--- config.mk ---
export PLATFORM = ihp-sg13g2
export DESIGN_NAME = bcd_time_counter
export DESIGN_NICKNAME = d
export VERILOG_FILES = /design/src/rtl/clock_pkg.sv /design/src/rtl/bcd_mod_digit_pair.sv /design/src/rtl/bcd_time_counter.sv
export SDC_FILE = /design/constraint.sdc
export NUM_CORES = 1
export LEC_CHECK = 0
export BUFFER_PORTS_ARGS = -buffer_cell sg13g2_buf_1
export CORE_MARGIN = 20
export CORE_UTILIZATION = 30
export CTS_CLUSTER_DIAMETER = 100
export DETAILED_ROUTE_END_ITERATION = 10
export PLACE_DENSITY = 0.52
export SLEW_MARGIN = 20
export SYNTH_ARGS = -nofsm -noshare
export SYNTH_HDL_FRONTEND = slang
export SYNTH_HIERARCHICAL = 1
export SYNTH_SLANG_ARGS = --single-unit
--- constraint.sdc ---
create_clock -name clk -period 2.75 [get_ports clk]
set_clock_uncertainty 0.15 [all_clocks]
set_input_delay 0.55 -clock clk [delete_from_list [all_inputs] [get_ports clk]]
set_output_delay 0.55 -clock clk [all_outputs]
set_load 0.01 [all_outputs]
--- src/rtl/clock_pkg.sv ---
// rtl/clock_pkg.sv - shared BCD digit, hour-limit and field-offset definitions for the time counter
package clock_pkg;

    localparam int DIGIT_W      = 4;
    localparam int MAX_MIN_TENS = 5;
    localparam int MAX_SEC_TENS = 5;
    localparam int H24_MAX      = 23;
    localparam int H12_MIN      = 1;
    localparam int H12_MAX      = 12;

    // Bit offsets of each digit inside the packed {h1,h0,m1,m0,s1,s0} word
    localparam int OFF_S0 = 0;
    localparam int OFF_S1 = 4;
    localparam int OFF_M0 = 8;
    localparam int OFF_M1 = 12;
    localparam int OFF_H0 = 16;
    localparam int OFF_H1 = 20;

    typedef logic [DIGIT_W-1:0] bcd_digit_t;

    typedef struct packed {
        bcd_digit_t h1;
        bcd_digit_t h0;
        bcd_digit_t m1;
        bcd_digit_t m0;
        bcd_digit_t s1;
        bcd_digit_t s0;
    } bcd_time_t;

    // Binary value of a two-digit BCD field; only meaningful when both digits are <= 9
    function automatic logic [7:0] bcd_pair_to_bin(input bcd_digit_t tens, input bcd_digit_t units);
        return 8'(tens) * 8'd10 + 8'(units);
    endfunction

    // Plain BCD increment of a two-digit field with no wrap handling
    function automatic logic [7:0] bcd_pair_inc(input logic [7:0] v);
        if (v[3:0] == 4'd9) begin
            return {v[7:4] + 4'd1, 4'd0};
        end
        return {v[7:4], v[3:0] + 4'd1};
    endfunction

endpackage

--- src/rtl/bcd_mod_digit_pair.sv ---
// rtl/bcd_mod_digit_pair.sv - two-digit BCD modulo counter with synchronous load and wrap carry
module bcd_mod_digit_pair
    import clock_pkg::*;
#(
    parameter int MAX_TENS  = 5,
    parameter int MAX_UNITS = 9
) (
    input  logic                 i_clk,
    input  logic                 i_reset_n,
    input  logic                 i_inc,
    input  logic                 i_load,
    input  logic [2*DIGIT_W-1:0] i_ld_val,
    output logic [2*DIGIT_W-1:0] o_val,
    output logic                 o_carry
);

    localparam bcd_digit_t TENS_LIM  = bcd_digit_t'(MAX_TENS);
    localparam bcd_digit_t UNITS_LIM = bcd_digit_t'(MAX_UNITS);

    bcd_digit_t r_tens;
    bcd_digit_t r_units;
    logic       w_at_max;

    assign w_at_max = (r_tens == TENS_LIM) && (r_units == UNITS_LIM);
    // Carry is the increment that takes the pair from its wrap value back to 00
    assign o_carry  = i_inc && w_at_max;
    assign o_val    = {r_tens, r_units};

    // Load has priority over counting; counting wraps at the configured maximum
    always_ff @(posedge i_clk) begin
        if (!i_reset_n) begin
            r_tens  <= '0;
            r_units <= '0;
        end else if (i_load) begin
            r_tens  <= i_ld_val[2*DIGIT_W-1:DIGIT_W];
            r_units <= i_ld_val[DIGIT_W-1:0];
        end else if (i_inc) begin
            if (w_at_max) begin
                r_tens  <= '0;
                r_units <= '0;
            end else if (r_units == 4'd9) begin
                r_units <= '0;
                r_tens  <= r_tens + 4'd1;
            end else begin
                r_units <= r_units + 4'd1;
            end
        end
    end

endmodule

--- src/rtl/bcd_time_counter.sv ---
// rtl/bcd_time_counter.sv - BCD HH:MM[:SS] time counter with prescaler, 12/24h mode and validated load
module bcd_time_counter
    import clock_pkg::*;
#(
    parameter int HAS_SEC   = 1,
    parameter int HOUR_MODE = 24,
    parameter int TICK_DIV  = 1
) (
    input  logic        clk,
    input  logic        reset_,
    input  logic        tick,
    input  logic        en,
    input  logic        load,
    input  logic [23:0] ld_time,
    input  logic        ld_pm,
    output logic [23:0] time_bcd,
    output logic        pm,
    output logic        min_carry,
    output logic        day_carry,
    output logic        load_err
);

    generate
        if (HOUR_MODE != 24 && HOUR_MODE != 12) begin : g_bad_hour_mode
            $error("bcd_time_counter: HOUR_MODE must be 24 or 12");
        end
        if (TICK_DIV < 1 || TICK_DIV > 65535) begin : g_bad_tick_div
            $error("bcd_time_counter: TICK_DIV must be in 1..65535");
        end
    endgenerate

    localparam logic        IS_12H     = (HOUR_MODE == 12);
    localparam logic [15:0] PRESC_LAST = 16'(TICK_DIV - 1);
    localparam logic [7:0]  HOUR_RESET = IS_12H ? 8'h12 : 8'h00;

    bcd_time_t   w_ld;
    logic [7:0]  w_ld_hbin;
    logic        w_digits_ok;
    logic        w_hour_ok;
    logic        w_ld_ok;
    logic        w_do_load;
    logic        w_tick_en;
    logic        w_final;
    logic        w_adv;
    logic        w_min_inc;
    logic        w_hour_inc;
    logic [7:0]  w_sec;
    logic [7:0]  w_min;
    logic [7:0]  w_hour_next;
    logic        w_pm_next;
    logic        w_day_wrap;

    logic [15:0] r_presc;
    logic [7:0]  r_hour;
    logic        r_pm;
    logic        r_min_carry;
    logic        r_day_carry;
    logic        r_load_err;

    // Load validation: every digit decimal, tens of minutes/seconds <= 5, hours in range for the mode
    assign w_ld        = ld_time;
    assign w_ld_hbin   = bcd_pair_to_bin(w_ld.h1, w_ld.h0);
    assign w_digits_ok = (w_ld.h1 <= 4'd9) && (w_ld.h0 <= 4'd9)
                      && (w_ld.m1 <= 4'(MAX_MIN_TENS)) && (w_ld.m0 <= 4'd9)
                      && ((HAS_SEC == 0) || ((w_ld.s1 <= 4'(MAX_SEC_TENS)) && (w_ld.s0 <= 4'd9)));
    assign w_hour_ok   = IS_12H ? ((w_ld_hbin >= 8'(H12_MIN)) && (w_ld_hbin <= 8'(H12_MAX)))
                                : (w_ld_hbin <= 8'(H24_MAX));
    assign w_ld_ok     = w_digits_ok && w_hour_ok;
    assign w_do_load   = load && w_ld_ok;

    // A load in the same cycle as the final tick swallows that advance
    assign w_tick_en = tick && en;
    assign w_final   = w_tick_en && (r_presc == PRESC_LAST);
    assign w_adv     = w_final && !load;

    // Prescaler: counts enabled ticks, wraps on the final one, clears on a valid load
    always_ff @(posedge clk) begin
        if (!reset_) begin
            r_presc <= '0;
        end else if (w_do_load) begin
            r_presc <= '0;
        end else if (w_tick_en) begin
            r_presc <= w_final ? 16'd0 : r_presc + 16'd1;
        end
    end

    generate
        if (HAS_SEC != 0) begin : g_sec
            logic w_sec_carry;
            bcd_mod_digit_pair #(
                .MAX_TENS  (MAX_SEC_TENS),
                .MAX_UNITS (9)
            ) u_sec (
                .i_clk     (clk),
                .i_reset_n (reset_),
                .i_inc     (w_adv),
                .i_load    (w_do_load),
                .i_ld_val  (ld_time[OFF_S0 +: 2*DIGIT_W]),
                .o_val     (w_sec),
                .o_carry   (w_sec_carry)
            );
            assign w_min_inc = w_sec_carry;
        end else begin : g_no_sec
            assign w_sec     = '0;
            assign w_min_inc = w_adv;
        end
    endgenerate

    bcd_mod_digit_pair #(
        .MAX_TENS  (MAX_MIN_TENS),
        .MAX_UNITS (9)
    ) u_min (
        .i_clk     (clk),
        .i_reset_n (reset_),
        .i_inc     (w_min_inc),
        .i_load    (w_do_load),
        .i_ld_val  (ld_time[OFF_M0 +: 2*DIGIT_W]),
        .o_val     (w_min),
        .o_carry   (w_hour_inc)
    );

    // Next hour: 00..23 in 24h mode; 12,01..11 in 12h mode with pm toggling on 11 -> 12
    always_comb begin
        w_hour_next = r_hour;
        w_pm_next   = r_pm;
        w_day_wrap  = 1'b0;
        if (IS_12H) begin
            if (r_hour == 8'h12) begin
                w_hour_next = 8'h01;
            end else if (r_hour == 8'h11) begin
                w_hour_next = 8'h12;
                w_pm_next   = !r_pm;
                w_day_wrap  = r_pm;
            end else begin
                w_hour_next = bcd_pair_inc(r_hour);
            end
        end else begin
            if (r_hour == 8'h23) begin
                w_hour_next = 8'h00;
                w_day_wrap  = 1'b1;
            end else begin
                w_hour_next = bcd_pair_inc(r_hour);
            end
        end
    end

    // Hour and pm registers: reset, load, or advance on minute wrap
    always_ff @(posedge clk) begin
        if (!reset_) begin
            r_hour <= HOUR_RESET;
            r_pm   <= 1'b0;
        end else if (w_do_load) begin
            r_hour <= ld_time[OFF_H0 +: 2*DIGIT_W];
            r_pm   <= IS_12H ? ld_pm : 1'b0;
        end else if (w_hour_inc) begin
            r_hour <= w_hour_next;
            r_pm   <= w_pm_next;
        end
    end

    // Single-cycle event pulses; counting is already blocked by any load
    always_ff @(posedge clk) begin
        if (!reset_) begin
            r_min_carry <= 1'b0;
            r_day_carry <= 1'b0;
            r_load_err  <= 1'b0;
        end else begin
            r_min_carry <= w_min_inc;
            r_day_carry <= w_hour_inc && w_day_wrap;
            r_load_err  <= load && !w_ld_ok;
        end
    end

    assign time_bcd  = {r_hour, w_min, w_sec};
    assign pm        = r_pm;
    assign min_carry = r_min_carry;
    assign day_carry = r_day_carry;
    assign load_err  = r_load_err;

endmodule

==> flow_summary.ini, run 1 <==
[outcome]
outcome = completed

[synth]
syn_area_per_cell_um2 = 15.51
synth_seq_area_share_pct = 44.83
synthCells = 303
ys.warnings.count = 5
ys_ff_latch = 43
synth_top_flop_cell = dfrbpq_1
syn_area_um2 = 4699
synthDistinctLibCells = 36

[grt]
grt_max_degree = 9
grt_overflow_total = 0
grt_usage_pct = 4.819
grt_pass1_wl_mm = 14.76
antenna_found_initial = 0
grt_pass1_vias = 2355

[layout]
utilization_pct = 37.74
area_delta_synth_final_pct = 21.24
final_nets = 460
final_cell_mix = buf_1, dfrbpq_1, tiehi
fillers = 1012
insertedDiodeCount = 0
layout-drive-gt1-share_pct = 6.467
layout_commonest_cell = buf_1
fin_area_um2 = 5697

[placement]
gp_congestion = 0.4680
io_buffers = 55
post_dp_cell_area_um2 = 5521
post-dp-hpwl_mm = 7.624

[cts]
cts_setup_buffers = 0
clk_pin_slew_ns = 0.05
htreeDepth = 3
cts_buffers = 9
clk_latency_ns = 0.23
clock_sinks = 43
cts_tree = done
cts_root_buf = buf_4
cts_max_path_buffers = 2

[worst_setup_path]
cpPeakStageDelay_ns = 0.21
path_cells = nor4_1, nand3_1, nor3_2, nor2b_2, nand2_2, or4_1, nor3_2, nand2_2, or4_1, nor3_1, buf_2, inv_1, nor3_1, a21oi_1, o21ai_1, mux2_1, and2_1
path_class = reg -> reg
path_buf_inv = 2
critPathMaxFanout = 7
cpMaxStageDelayCell = dfrbpq_1
end_kind = flip-flop
start_kind = flip-flop
crit_family = simple AND/OR/NAND/NOR gates
required_ns = 2.71
crit_arrival_ns = 2.47

[sta]
tightest_slew_ns = 0.2312
fanout_violations = 0
fmax_ghz = 0.3983
slew_violations = 0
timing.final.hold_violations = 0
finalCritPeriodShare_pct = 91.29
fin_hold_ws_ns = 0.1867
setup_viol = 0
post-route-min-period_ns = 2.510
slew-limit-headroom_pct = 90.78
rsz0062_at_grt = no

[power]
peakVddDrop_mv = 2.312
p_int_w = 0.0009967
clockPowerShare_pct = 23.5
switchingPower_w = 0.0001953
sequentialPowerShare_pct = 71.5
leakage_nw = 595.8
switching_share_pct = 16.38
comb_power_share_pct = 5.0
p_per_area_nw_per_um2 = 209.3

[run]
max_cap_viol_count = 0

[die]
dieArea_um2 = 27280
die_y_um = 165.2
coreArea_um2 = 15100
num_rows = 32
initial_utilization_pct = 31.13
die_w_um = 165.2
io_pins = 58
tapCellCount = 0

[route]
drt-pass1-iter-count = 4
remaining_drc_errors = 0
ant_nets = 0
wl_per_cell_um = 21.88
wl_mm = 9.474
num_vias = 2296
first_iter_violations = 112
viasPerCell = 5.303

[min_path]
min_path_type = reg -> reg
-- routing by layer --
layer   routed length, µm  up-vias  global-route usage, %
Metal2               5643      974                  12.95
Metal4                 48        0                      0
Metal3               3782       21                  7.007
Metal5                  0        -                      0
Metal1                  -     1301                      -
-- final timing paths --
path / start / slack, ns / end / cells after the start
worst max-delay path: r_presc[10]$_SDFFE_PP0P_ / 0.24 / r_hour[2]$_SDFFE_PN0P_ / 17
worst min register to register: r_presc[1]$_SDFFE_PP0P_ / 0.19 / r_presc[1]$_SDFFE_PP0P_ / 2
worst max register to register: r_presc[10]$_SDFFE_PP0P_ / 0.24 / r_hour[2]$_SDFFE_PN0P_ / 17
worst min-delay path: r_presc[1]$_SDFFE_PP0P_ / 0.19 / r_presc[1]$_SDFFE_PP0P_ / 2
-- sequential cells by signal, summed over array words and instances (netlist names) --
name	count
r_presc	16
r_hour	8
g_sec.u_sec/r_tens	4
g_sec.u_sec/r_units	4
u_min/r_tens	4
u_min/r_units	4
day_carry	1
load_err	1
min_carry	1
-- what timing repair did --
action	4_1_cts	5_1_grt
hold buffers	0	0
resized for setup	0	3
endpoints found under the setup margin	0	5
-- tightest hold or removal path: cells and delay by family (launching register included) --
family / cells / cell delay [ns]
XOR/XNOR: 1 / 0.08
AND/OR/NAND/NOR: 1 / 0.03
flip-flops: 1 / 0.20
-- synth_stat cells (5+ instances only) --
cell	number	area, µm²
nor2b_1	5	45.36
a21oi_1	20	181.4
nand3_1	11	99.79
a221oi_1	5	72.58
inv_1	17	92.53
nand2_1	22	159.7
and2_1	11	99.79
nand2b_1	13	117.9
mux2_1	7	127.0
nor3_1	20	181.4
nor4_2	5	108.9
xnor2_1	17	246.8
nor2_1	29	210.5
o21ai_1	29	263.1
dfrbpq_1	43	2107
xor2_1	6	87.09
-- metrics by stage --
stage / worst slack [ns] / std cells / TNS (ns) / power [W]
after detailed placement: -0.05479 / 419 / -0.08084 / 0.0009237
after floorplan: 0.02060 / 343 / 0 / 0.0008966
after global placement: 0.006862 / 419 / 0 / 0.0009228
final: 0.2395 / 433 / 0 / 0.001193
after CTS: 0.07880 / 433 / 0 / 0.001207
after global routing: 0.02829 / 433 / 0 / 0.001239
-- final cells by class --
class | count | area (µm²) | share of cell area [%]
Timing Repair Buffer | 82 | 596.9 | 10.48
Clock buffer | 9 | 130.6 | 2.293
Tie cell | 44 | 319.3 | 5.605
Multi-Input combinational cell | 233 | 2424 | 42.55
Inverter | 17 | 92.53 | 1.624
Sequential cell | 43 | 2107 | 36.97
Clock inverter | 5 | 27.22 | 0.4777
-- power groups by stage --
stage	Clock, W	Sequential, W	Combinational (W)
floorplan	0	0.000865	0.0000320
global placement	0	0.000865	0.0000582
detailed placement	0	0.000865	0.0000588
CTS	0.000295	0.000852	0.0000592
global route	0.000319	0.000852	0.0000684
finish	0.000280	0.000853	0.0000597
-- logic make-up after synthesis --
kind of cell	synth area share (%)
compound gates	12.58
xor+xnor	7.104
buf+inv	3.359
flops	44.83
mux	2.703
other cells	0.6178
simple gates	28.80
Note: power is estimated with default switching activity, not from simulation.
==> run 2: changes to the inputs <==
--- a/config.mk
+++ b/config.mk
@@ -11,6 +11,7 @@
 export CTS_CLUSTER_DIAMETER = 100
 export DETAILED_ROUTE_END_ITERATION = 10
 export PLACE_DENSITY = 0.52
+export SETUP_SLACK_MARGIN = 0.3
 export SLEW_MARGIN = 20
 export SYNTH_ARGS = -nofsm -noshare
 export SYNTH_HDL_FRONTEND = slang
==> run 2 against run 1 <==
Net effect: via count up 2.2%; first-iteration DRC count down 42%; global-route usage up 0.10 points; critical path depth unchanged; fmax up 6.5%; critical path type unchanged; critical endpoint unchanged.
==> flow_summary.ini, run 2 (synthesis results as in run 1) <==
[cts]
clk_latency_ns = 0.23
cts_root_buf = buf_4
clock_sinks = 43
htreeDepth = 3
clk_pin_slew_ns = 0.05
postCtsHoldBufs = 0
cts_buffers = 9
cts_max_path_buffers = 2
cts_tree = done

[worst_setup_path]
rrSetupSlack_ns = 0.39
start_kind = flip-flop
crit_arrival_ns = 2.33
end_kind = flip-flop
timing.rr.start = r_presc[14]$_SDFFE_PP0P_
r2r-end = r_hour[2]$_SDFFE_PN0P_
cp-startpoint = r_presc[14]$_SDFFE_PP0P_
endpoint = r_hour[2]$_SDFFE_PN0P_
rr_worst_depth = 17
critPathMaxFanout = 6
path_class = reg -> reg
required_ns = 2.72

[layout]
fin_cells = 435
regMostFlops = r_presc
seq_area_um2 = 2119
final_cell_mix = buf_1, tiehi, dfrbpq_1
area_delta_synth_final_pct = 23.51
fin_area_um2 = 5804
final_nets = 462
layout-drive-gt1-share_pct = 10.11
fillers = 998
multi_input_area_um2 = 2484
layout_commonest_cell = buf_1
insertedDiodeCount = 0
top_regs = r_presc (16), r_hour (8)
largest_reg_flops = 16

[power]
comb_power_share_pct = 5.0
p_int_w = 0.0009969
switchingPower_w = 0.0001944
switching_share_pct = 16.31
power.total_w = 0.001192
sequentialPowerShare_pct = 71.6
leakage_nw = 593.1
peakVddDrop_mv = 2.419
clockPowerShare_pct = 23.4
p_per_area_nw_per_um2 = 205.3

[sta]
tightest_slew_ns = 0.2618
rsz0062_at_grt = yes
post-route-min-period_ns = 2.358
fanout_violations = 0
timing.final.hold_violations = 0
finalCritPeriodShare_pct = 85.75
slew_violations = 0
tns_ns = 0
fmax_ghz = 0.4241
setup_viol = 0
slew-limit-headroom_pct = 89.56

[route]
wl_mm = 9.638
ant_nets = 0
wl_per_cell_um = 22.16
viasPerCell = 5.395
remaining_drc_errors = 0
num_vias = 2347
drt-pass1-iter-count = 4
first_iter_violations = 65

[grt]
grt_max_degree = 9
grt_pass1_wl_mm = 15.01
grt_overflow_total = 0
grt_usage_pct = 4.922
grt_pass1_vias = 2485
antenna_found_initial = 0

[placement]
post_dp_cell_area_um2 = 5487
io_buffers = 55
dp_cells = 408
gp_congestion = 0.5093
post-dp-hpwl_mm = 7.518

[die]
coreArea_um2 = 15100
initial_utilization_pct = 31.13
die_y_um = 165.2
io_pins = 58
die_w_um = 165.2
tapCellCount = 0
num_rows = 32
dieArea_um2 = 27280

[min_path]
hold_start = r_presc[1]$_SDFFE_PP0P_
hold_depth = 2
min_path_type = reg -> reg

[run]
max_cap_viol_count = 0

[outcome]
outcome = completed
[run 2: final cells by class]
type,instances,area share [%]
flip-flops and latches,43,36.51
clock inverters,5,0.4689
multi-input cells,233,42.79
repair buffers,84,10.78
clock buffers,9,2.251
tie cells,44,5.502
inverters,17,1.688
[run 2: worst max-delay path, stage by stage, from the launching register on]
cell and delay, ns:
dfrbpq_2 0.21, nor4_2 0.14, nand3_1 0.13, nor3_2 0.16, nor2b_2 0.16, nand2_2 0.06
or4_1 0.19, nor3_2 0.13, nand2_2 0.07, or4_1 0.19, nor3_2 0.12, buf_8 0.11
inv_4 0.03, nor3_2 0.08, a21oi_2 0.04, o21ai_1 0.10, mux2_1 0.11, and2_1 0.08
[run 2: how the worst min path moves through the flow]
stage	to	slack, ns
4_1_cts	r_presc[12]$_SDFFE_PP0P_	0.19
2_1_floorplan	r_presc[1]$_SDFFE_PP0P_	0.16
3_3_place_gp	r_presc[15]$_SDFFE_PP0P_	0.17
5_1_grt	r_presc[14]$_SDFFE_PP0P_	0.21
6_report	r_presc[1]$_SDFFE_PP0P_	0.19
3_5_place_dp	r_presc[12]$_SDFFE_PP0P_	0.18
[run 2: repair_timing]
item                       in CTS  in global routing
setup endpoints to repair       7                  8
pin swaps                       3                 12
setup buffers                   3                 10
resized for setup               3                 10
[run 2: metrics by stage]
step	hold slack [ns]	utilization, %	worst slack, ns
3_3_place_gp	0.1746	36.35	0.09821
3_5_place_dp	0.1765	36.35	0.05621
5_1_grt	0.2117	38.45	0.2556
4_1_cts	0.1941	37.66	0.3073
6_report	0.1906	38.45	0.3918
2_1_floorplan	0.1573	-	0.2760
[run 2: layer usage]
layer	GRT usage (%)	share of wire (%)	wire length (µm)
Metal2	11.50	50	4833
Metal3	8.498	49	4714
Metal4	0	0.94	91
Metal5	0	0	0
[run 2: power groups by stage]
| stage | clock, W | combinational, W | sequential (W) |
|---|---|---|---|
| 6_report | 0.000279 | 0.0000596 | 0.000854 |
| 4_1_cts | 0.000296 | 0.0000590 | 0.000852 |
| 2_1_floorplan | 0 | 0.0000327 | 0.000865 |
| 5_1_grt | 0.000319 | 0.0000677 | 0.000853 |
| 3_3_place_gp | 0 | 0.0000575 | 0.000865 |
| 3_5_place_dp | 0 | 0.0000579 | 0.000865 |
==> run 3: changes to the inputs <==
--- a/config.mk
+++ b/config.mk
@@ -5,6 +5,7 @@
 export SDC_FILE = /design/constraint.sdc
 export NUM_CORES = 1
 export LEC_CHECK = 0
+export ABC_AREA = 1
 export BUFFER_PORTS_ARGS = -buffer_cell sg13g2_buf_1
 export CORE_MARGIN = 20
 export CORE_UTILIZATION = 30
==> run 3 against run 2 <==
Net effect: power is 1.2% lower; worst hold slack lost 0.010 ns; critical path depth shrank 1; clock-buffer cell count is the same; register-to-register slack better by 0.45 ns; sequential power is 0.5% lower; flip-flop and latch count did not move; wire length grew 0.81%; fmax grew 8.2%; area after synthesis grew 3.7%; final area fell by 0.72%.
==> flow_summary.ini, run 3 <==
[sta]
fmax_ghz = 0.4586
post-route-min-period_ns = 2.180
setup_viol = 0
tightest_slew_ns = 0.2041
slew-limit-headroom_pct = 91.86
rsz0062_at_grt = no
tns_ns = 0
slew_violations = 0
fanout_violations = 0
fin_hold_ws_ns = 0.1801
timing.final.hold_violations = 0
finalCritPeriodShare_pct = 79.29

[cts]
cts_buffers = 9
ctsResizeCount = 0
htreeDepth = 3
clk_pin_slew_ns = 0.04
cts_tree = done
cts_max_path_buffers = 2
postCtsHoldBufs = 0
cts_setup_buffers = 0
cts_root_buf = buf_4
clock_sinks = 43
clk_latency_ns = 0.23

[layout]
layout-drive-gt1-share_pct = 7.917
layout_commonest_cell = buf_1
fillers = 1099
final_cell_mix = buf_1, nand2_1, nor2_1
top_regs = r_presc (16), r_hour (8)
final_nets = 507
largest_reg_flops = 16
fin_cells = 480
insertedDiodeCount = 0
regMostFlops = r_presc
area_delta_synth_final_pct = 18.29

[grt]
grtUsagemetal3_pct = 7.683
metal2_usage_pct = 11.84
grt_pass1_vias = 2610
grt_overflow_total = 0
grt_max_degree = 9
antenna_found_initial = 0
grt_usage_pct = 4.760
grt_pass1_wl_mm = 15.44
top_usage_layer = Metal2
grt_use_metal4_pct = 0

[synth]
synth_top_cell_by_area = dfrbpq_1
synth_seq_area_share_pct = 43.24
syn_area_per_cell_um2 = 13.35
netlist_top_cells_count = nand2_1, nor2_1, dfrbpq_1
syn_area_um2 = 4872
synth_area_leaders = dfrbpq_1, nand2_1, nor2_1
yosysMostFrequentCell = nand2_1
ys.warnings.count = 5
synth_top_area_share_pct = 43.24
synthCells = 365
ys_ff_latch = 43
synth_top_flop_cell = dfrbpq_1
synthDistinctLibCells = 27

[route]
first_iter_violations = 101
drt-pass1-iter-count = 4
wl_mm = 9.716
viasPerCell = 5.269
num_vias = 2529
remaining_drc_errors = 0
ant_nets = 0
wl_per_cell_um = 20.24

[die]
dieArea_um2 = 28030
initial_utilization_pct = 30.70
die_w_um = 167.4
coreArea_um2 = 15870
die_y_um = 167.4
io_pins = 58
num_rows = 33
tapCellCount = 0

[worst_setup_path]
path_class = in -> reg
crit_arrival_ns = 2.14
critPathMaxFanout = 6
cpMaxStageDelayCell = nor2_1
start_kind = input port
crit_path_frequent_cell = nor2_1
path_cells = buf_1, nand2_2, inv_2, nand2_1, nor4_1, nand4_1, nor2_1, inv_1, nor2_1, inv_1, nor2_1, inv_1, nand2_1, nand2_1, nor2_1, nor3_1
end_kind = flip-flop
required_ns = 2.71
cpPeakStageDelay_ns = 0.18

[power]
p_int_w = 0.0009900
peakVddDrop_mv = 2.328
switchingPower_w = 0.0001867
clockPowerShare_pct = 23.4
p_per_area_nw_per_um2 = 204.3
switching_share_pct = 15.86
power.total_w = 0.001177
sequentialPowerShare_pct = 72.2
leakage_nw = 633.6
comb_power_share_pct = 4.4

[run]
max_cap_viol_count = 0

[min_path]
min_path_type = reg -> reg

[placement]
gp_congestion = 0.5102
io_buffers = 55
dp_cells = 466
post-dp-hpwl_mm = 7.694

[outcome]
outcome = completed
[run 3: routing by layer]
layer	wire length [µm]	part of all wire [%]	up-vias
Metal5	0	0	-
Metal4	57	0.59	0
Metal3	4392	45	15
Metal2	5266	54	1093
Metal1	-	-	1421
[run 3: power by group through the flow]
| stage | clock network (W) | logic (W) | registers (W) |
|---|---|---|---|
| finish | 0.000275 | 0.0000515 | 0.000850 |
| floorplan | 0 | 0.0000271 | 0.000862 |
| global route | 0.000311 | 0.0000595 | 0.000849 |
| detailed placement | 0 | 0.0000512 | 0.000862 |
| CTS | 0.000290 | 0.0000515 | 0.000850 |
| global placement | 0 | 0.0000506 | 0.000862 |
[run 3: cell families after synthesis]
group           Yosys count  synth area share (%)
simple gates            188                 33.45
other cells               4                0.5959
buf+inv                  53                 6.444
xor+xnor                 13                 3.874
compound gates           64                 12.40
flops                    43                 43.24
[run 3: critical path: cells and delay by family]
kind          cells  cell delay (ns)
buf+inv           5             0.37
simple gates     11             1.20
[run 3: worst paths after layout]
path	startpoint	end	slack (ns)	cells after the start
max reg2reg	r_presc[8]$_SDFFE_PP0P_	r_hour[4]$_SDFFE_PN0P_	0.84	12
min reg2reg	r_presc[5]$_SDFFE_PP0P_	r_presc[5]$_SDFFE_PP0P_	0.18	2
min	r_presc[5]$_SDFFE_PP0P_	r_presc[5]$_SDFFE_PP0P_	0.18	2
max	en	r_hour[4]$_SDFFE_PN0P_	0.57	16
[run 3: through the flow]
stage               util (%)  worst slack (ns)  cell area, µm²
detailed placement     35.32            0.2953            5605
global route           36.32            0.3202            5763
floorplan                  -            0.7213            5162
CTS                    36.32            0.5406            5763
global placement       35.32            0.3460            5605
finish                 36.32            0.5696            5763
[run 3: final cells by class]
| type | count | area (µm²) | area share (%) |
|---|---|---|---|
| tie | 44 | 319.3 | 5.542 |
| sequential | 43 | 2107 | 36.56 |
| inverter | 48 | 275.8 | 4.786 |
| clock buffer | 9 | 130.6 | 2.267 |
| timing repair buffer | 66 | 480.8 | 8.344 |
| clock inverter | 5 | 27.22 | 0.4723 |
| multi-input combinational | 265 | 2422 | 42.03 |
